==> src/rtl/mem_responder_pkg.sv <==
// rtl/mem_responder_pkg.sv - shared size and FSM state encodings for mem_responder
package mem_responder_pkg;

    // Access size as presented on the size port
    typedef enum logic [1:0] {
        SZ_WORD = 2'b00,
        SZ_HALF = 2'b01,
        SZ_BYTE = 2'b10,
        SZ_RSVD = 2'b11
    } size_e;

    // Responder FSM states
    typedef enum logic [1:0] {
        S_IDLE = 2'd0,
        S_WAIT = 2'd1,
        S_RESP = 2'd2
    } state_e;

endpackage

==> src/rtl/lane_decode.sv <==
// rtl/lane_decode.sv - size/offset to byte-enable, lane-shifted write word and misalign flag
//
// Ports:
//   size      - access size (SZ_WORD / SZ_HALF / SZ_BYTE / reserved)
//   addr_lo   - addr[1:0], byte offset inside the word
//   wdata     - right-aligned store data
//   be        - byte enables, bit k selects word bits [8k+7:8k]
//   wword     - store data replicated so every enabled lane carries its byte
//   misalign  - halfword on odd address or word not on a word boundary
module lane_decode
    import mem_responder_pkg::*;
(
    input  logic [1:0]  size,
    input  logic [1:0]  addr_lo,
    input  logic [31:0] wdata,
    output logic [3:0]  be,
    output logic [31:0] wword,
    output logic        misalign
);

    always_comb begin
        be       = 4'b0000;
        wword    = 32'h0;
        misalign = 1'b0;
        case (size)
            SZ_WORD: begin
                be       = 4'b1111;
                wword    = wdata;
                misalign = (addr_lo != 2'b00);
            end
            SZ_HALF: begin
                be       = addr_lo[1] ? 4'b1100 : 4'b0011;
                wword    = {2{wdata[15:0]}};
                misalign = addr_lo[0];
            end
            SZ_BYTE: begin
                be       = 4'b0001 << addr_lo;
                wword    = {4{wdata[7:0]}};
            end
            default: begin
                // Reserved size: no lanes; the top flags it as an error on its own
                be       = 4'b0000;
            end
        endcase
    end

endmodule

==> src/rtl/mem_responder.sv <==
// rtl/mem_responder.sv - fixed-latency single-port byte-addressed memory responder
//
// Ports:
//   clk    - clock, rising edge
//   reset  - asynchronous active-low reset
//   req    - request, held until ready
//   we     - 1 store, 0 load
//   size   - 00 word, 01 half, 10 byte, 11 reserved
//   addr   - byte address
//   wdata  - right-aligned store data
//   ready  - one-cycle response strobe
//   rdata  - aligned word containing addr (loads only, 0 on error)
//   err    - misaligned, reserved size or out-of-range access
module mem_responder
    import mem_responder_pkg::*;
#(
    parameter int WAIT_CYCLES = 2,
    parameter int DEPTH_BYTES = 256
) (
    input  logic        clk,
    input  logic        reset,
    input  logic        req,
    input  logic        we,
    input  logic [1:0]  size,
    input  logic [31:0] addr,
    input  logic [31:0] wdata,
    output logic        ready,
    output logic [31:0] rdata,
    output logic        err
);

    localparam int AW    = $clog2(DEPTH_BYTES);
    localparam int WORDS = DEPTH_BYTES / 4;
    localparam int IW    = (WORDS > 1) ? $clog2(WORDS) : 1;
    localparam int CW    = (WAIT_CYCLES > 1) ? $clog2(WAIT_CYCLES) : 1;

    state_e        state_q;
    logic [CW-1:0] cnt_q;
    logic          we_q;
    logic [1:0]    size_q;
    logic [31:0]   addr_q;
    logic [31:0]   wdata_q;
    logic          ready_q;
    logic          err_q;
    logic [31:0]   rdata_q;

    logic [31:0]   mem_q [WORDS];

    // In IDLE the live inputs are the request being accepted (needed when
    // WAIT_CYCLES=0 jumps straight to RESP); afterwards only captured values count.
    logic          idle;
    logic          eff_we;
    logic [1:0]    eff_size;
    logic [31:0]   eff_addr;
    logic [31:0]   eff_wdata;
    logic [3:0]    be;
    logic [31:0]   wword;
    logic          misalign;
    logic          bad_d;
    logic [IW-1:0] word_idx;
    logic [31:0]   rdata_d;

    assign idle      = (state_q == S_IDLE);
    assign eff_we    = idle ? we    : we_q;
    assign eff_size  = idle ? size  : size_q;
    assign eff_addr  = idle ? addr  : addr_q;
    assign eff_wdata = idle ? wdata : wdata_q;

    lane_decode u_lane_decode (
        .size     (eff_size),
        .addr_lo  (eff_addr[1:0]),
        .wdata    (eff_wdata),
        .be       (be),
        .wword    (wword),
        .misalign (misalign)
    );

    assign bad_d    = misalign || (eff_size == SZ_RSVD) || (|eff_addr[31:AW]);
    assign word_idx = eff_addr[2 +: IW];
    assign rdata_d  = (bad_d || eff_we) ? 32'h0 : mem_q[word_idx];

    always_ff @(posedge clk or negedge reset) begin
        if (!reset) begin
            state_q <= S_IDLE;
            cnt_q   <= '0;
            we_q    <= 1'b0;
            size_q  <= 2'b00;
            addr_q  <= 32'h0;
            wdata_q <= 32'h0;
            ready_q <= 1'b0;
            err_q   <= 1'b0;
            rdata_q <= 32'h0;
        end else begin
            ready_q <= 1'b0;
            err_q   <= 1'b0;
            rdata_q <= 32'h0;
            case (state_q)
                S_IDLE: begin
                    if (req) begin
                        we_q    <= we;
                        size_q  <= size;
                        addr_q  <= addr;
                        wdata_q <= wdata;
                        if (WAIT_CYCLES == 0) begin
                            state_q <= S_RESP;
                            ready_q <= 1'b1;
                            err_q   <= bad_d;
                            rdata_q <= rdata_d;
                        end else begin
                            state_q <= S_WAIT;
                            cnt_q   <= CW'(WAIT_CYCLES - 1);
                        end
                    end
                end
                S_WAIT: begin
                    if (cnt_q == '0) begin
                        state_q <= S_RESP;
                        ready_q <= 1'b1;
                        err_q   <= bad_d;
                        rdata_q <= rdata_d;
                    end else begin
                        cnt_q <= cnt_q - 1'b1;
                    end
                end
                S_RESP: begin
                    state_q <= S_IDLE;
                end
                default: begin
                    state_q <= S_IDLE;
                end
            endcase
        end
    end

    // Store commits on the edge leaving RESP; a reset forces IDLE first, so an
    // abandoned request never writes. The array itself is never cleared.
    always_ff @(posedge clk) begin
        if (state_q == S_RESP && we_q && !err_q) begin
            for (int i = 0; i < 4; i++) begin
                if (be[i]) begin
                    mem_q[word_idx][8*i +: 8] <= wword[8*i +: 8];
                end
            end
        end
    end

    assign ready = ready_q;
    assign err   = err_q;
    assign rdata = rdata_q;

endmodule

==> config.mk <==
export PLATFORM = ihp-sg13g2
export DESIGN_NAME = mem_responder
export DESIGN_NICKNAME = d
export VERILOG_FILES = /design/src/rtl/mem_responder_pkg.sv /design/src/rtl/lane_decode.sv /design/src/rtl/mem_responder.sv
export SDC_FILE = /design/constraint.sdc
export NUM_CORES = 2
export LEC_CHECK = 0
export BUFFER_PORTS_ARGS = -buffer_cell sg13g2_buf_4
export CAP_MARGIN = 20
export CORE_ASPECT_RATIO = 1.4
export CORE_MARGIN = 20
export CORE_UTILIZATION = 45
export CTS_CLUSTER_SIZE = 8
export DETAILED_ROUTE_END_ITERATION = 6
export PLACE_DENSITY_LB_ADDON = 0.25
export SLEW_MARGIN = 10
export SYNTH_ARGS = -nofsm -noshare
export SYNTH_HDL_FRONTEND = slang
export SYNTH_SLANG_ARGS = --single-unit
export TNS_END_PERCENT = 1
==> constraint.sdc <==
create_clock -name clk -period 2.97 [get_ports clk]
set_clock_uncertainty 0.1 [all_clocks]
set_input_delay 0.594 -clock clk [delete_from_list [all_inputs] [get_ports clk]]
set_output_delay 0.594 -clock clk [all_outputs]
set_load 0.02 [all_outputs]
==> results.cfg <==
[status]
status = complete, no violations

[clocking]
insertion_delay_ps = 450
htreeDepth = 6
root_buffer = buf_16
clk_pin_slew_ps = 20
cts_buffers = 342
cts_max_path_buffers = 4
cts_tree = done
cts.sinks = 2152

[finish]
finalNetCount = 12418
drive_above_1_share_pct = 11.2
stdcell_area_um2 = 232000
multi_input_area_um2 = 74000
fillers = 24050
seqCellArea_um2 = 105000
area_growth_syn_to_layout_pct = 14.5
final_cells = 12400

[sta]
setup_viol = 0
max_freq_mhz = 345
drv_slew = 0
drv_fanout = 0
max-slew-margin-rel_pct = 69.6
finalCritPeriodShare_pct = 97.6
rsz0062_at_grt = false
worstMarginPinSlew_ps = 763
hold_viol = 0
post-route-min-period_ps = 2900

[placement]
place_area_um2 = 214000
place.gp.congestion = 0.576
portBuffers = 103
dp.cells = 12000
post-dp-hpwl_mm = 453

[critical_path]
path_class = flop to flop
startpoint_type = flop
crit_buf_inv = 4
crit_required_ps = 3200
endpoint_kind = flop
worstPathCellList = nor2_2 -> buf_8 -> buf_1 -> nand3_1 -> nand2_2 -> buf_8 -> nand2_1 -> buf_1 -> nor2_2 -> mux2_1
slowest_stage = nor2_2
crit_arrival_ps = 3130
cp_max_fo = 8
slowest_delay_ps = 370
path_delay_family = simple AND/OR/NAND/NOR gates

[drt]
wl_metal2_mm = 281
drc_errors = 0
via_per_inst = 6.90
wl_metal4_mm = 56.7
drtIter0Drc = 7549
num_vias = 85530
antenna_left = 0
drt-pass1-iter-count = 6
routed_wl_mm = 583
route.metal3.wl_mm = 244
wire_per_inst_um = 47.0

[floorplan]
core_um2 = 447000
ios = 104
die_h_um = 834
num_tap_cells = 0
dieWidth_um = 607
fp-row-count = 209
start_util_pct = 45.3
die_area_um2 = 506000

[power_and_ir_drop]
power_uw = 95300
switchingPower_uw = 27000
sw_frac_of_total_pct = 28.3
power.leakage_uw = 15.0
powerDensity_nw_per_um2 = 411
pwr-share-comb_pct = 24.0
power_frac_clock_pct = 30.3
power_frac_seq_pct = 45.7
internal-power_uw = 68400
peakVddDrop_uv = 10600

[flow_run]
maxCapViolCount = 0

[logic_synthesis]
yosysWarnings = 1
synth_top_area_share_pct = 52.1
ys.flop_type = dfrbpq_1
synth_area_um2 = 203000
yosysTopAreaCell = dfrbpq_1
yosysSeqAreaShare_pct = 52.1
netlist_instances = 9337
syn_area_per_cell_um2 = 21.7
yosys.cell_types.count = 37
ys_top_cells_by_area = dfrbpq_1, mux2_1, buf_8, o21ai_1, a21oi_1
synth_seq_cells = 2152

[grt]
grt_pass1_wl_mm = 796
grt_usage_pct = 14.3
antenna_found_initial = 11
grt_overflow = 0
grt_max_degree = 9
grt_pass1_vias = 84382

[hold_path]
min_path_type = flop to flop
==> synth_stat cells (2+ instances only) <==
master / instances
nor2_1: 127
buf_16: 49
nor2b_1: 10
a21o_1: 50
and3_1: 2
or4_1: 4
nand3_1: 75
nand3b_1: 4
and2_1: 19
nor3_1: 11
a221oi_1: 90
nand2_1: 88
nand4_1: 253
nor4_1: 140
a21oi_1: 693
buf_2: 243
mux2_1: 2261
a22oi_1: 237
dfrbpq_1: 2152
buf_8: 462
or2_1: 5
inv_1: 521
a21oi_2: 10
nand2b_1: 18
or2_2: 2
buf_4: 317
nor3_2: 2
o21ai_1: 1015
nand2_2: 57
nor2_2: 165
buf_1: 54
nor4_2: 21
and4_1: 176
==> per-stage QoR <==
step	worst slack, ps	utilization, %	setup TNS, ps	hold WS (ps)
after floorplan	1010	-	0	198
after global placement	-499	47.8	-3620	171
after detailed placement	-460	47.8	-3960	184
after CTS	3.06	51.8	0	32.4
after global routing	1.39	51.8	0	6.51
final	72.3	51.8	0	199
==> worst register-to-register path: stages, from the launching register on <==
cell      delay [ps]
dfrbpq_1         240
nor2_2           290
buf_8            170
buf_1            180
nand3_1          280
nand2_2          280
buf_8            160
nand2_1          200
buf_1            240
nor2_2           370
mux2_1           250
==> timing repair <==
item,4_1_cts,5_1_grt
setup buffers,4,0
pin swaps,1,2
cloned,0,0
hold buffers,0,0
gates resized for setup,2,17
endpoints found under the setup margin,29,67
==> area by class of cell <==
class	instances	area share, %
Inverter	521	1.22
Sequential cell	2152	45.4
Timing Repair Buffer	1745	7.32
Tie cell	2048	6.41
Antenna cell	3	0.00704
Clock buffer	393	7.68
Multi-Input combinational cell	5538	31.9
==> sequential cells by signal, indices dropped and copies added (netlist names) <==
name     count
mem_q     2048
wdata_q     32
cnt_q        1
size_q       2
err          1
rdata       32
we_q         1
state_q      2
ready        1
addr_q      32
==> placed cells by master, fill, tap and decap left out, types with 87 or more instances in the layout <==
cell type,count
a21oi_1,693
a221oi_1,90
a22oi_1,237
and4_1,176
buf_1,1021
buf_16,396
buf_2,369
buf_4,243
buf_8,109
dfrbpq_1,2152
inv_1,521
mux2_1,2260
nand2_1,87
nand4_1,253
nor2_1,124
nor2_2,168
nor4_1,136
o21ai_1,1015
tiehi,2048
==> power by group through the flow <==
stage	logic [µW]	clock network, µW	registers [µW]
final	22900	28900	43600
after global routing	24300	29700	43700
after CTS	22400	28600	43500
after floorplan	15500	0	43500
after global placement	22100	0	43800
after detailed placement	22300	0	43900
==> routing by layer <==
| metal | share of wire [%] | vias up | GRT usage [%] |
|---|---|---|---|
| Metal4 | 9.7 | 119 | 2.65 |
| Metal3 | 42 | 4591 | 21.6 |
| Metal2 | 48 | 41827 | 34.4 |
| Metal5 | 0.22 | - | 0.0271 |
| Metal1 | - | 38993 | - |
==> final timing paths <==
kind	from	endpoint	slack, ps	cells after the start
worst min register to register	cnt_q$_DFFE_PN0P_	state_q[1]$_DFFE_PN0P_	200	1
worst max-delay path	state_q[0]$_DFFE_PN0P_	mem_q[23][14]$_DFFE_PP_	70	10
worst max register to register	state_q[0]$_DFFE_PN0P_	mem_q[23][14]$_DFFE_PP_	70	10
max in group asynchronous	reset	ready$_DFF_PN0_	1680	4
worst min-delay path	cnt_q$_DFFE_PN0P_	state_q[1]$_DFFE_PN0P_	200	1
min in group asynchronous	reset	wdata_q[8]$_DFFE_PN0P_	340	1
==> logic make-up after synthesis <==
| group | Yosys count | share of synthesized area (%) |
|---|---|---|
| and+or+nand+nor | 1181 | 6.29 |
| AOI/OAI and AO/OA | 2095 | 9.95 |
| buffers and inverters | 1646 | 11.4 |
| DFF | 2152 | 52.1 |
| other | 1 | 0.00358 |
| muxes | 2262 | 20.3 |
Note: power is estimated with default switching activity, not from simulation.
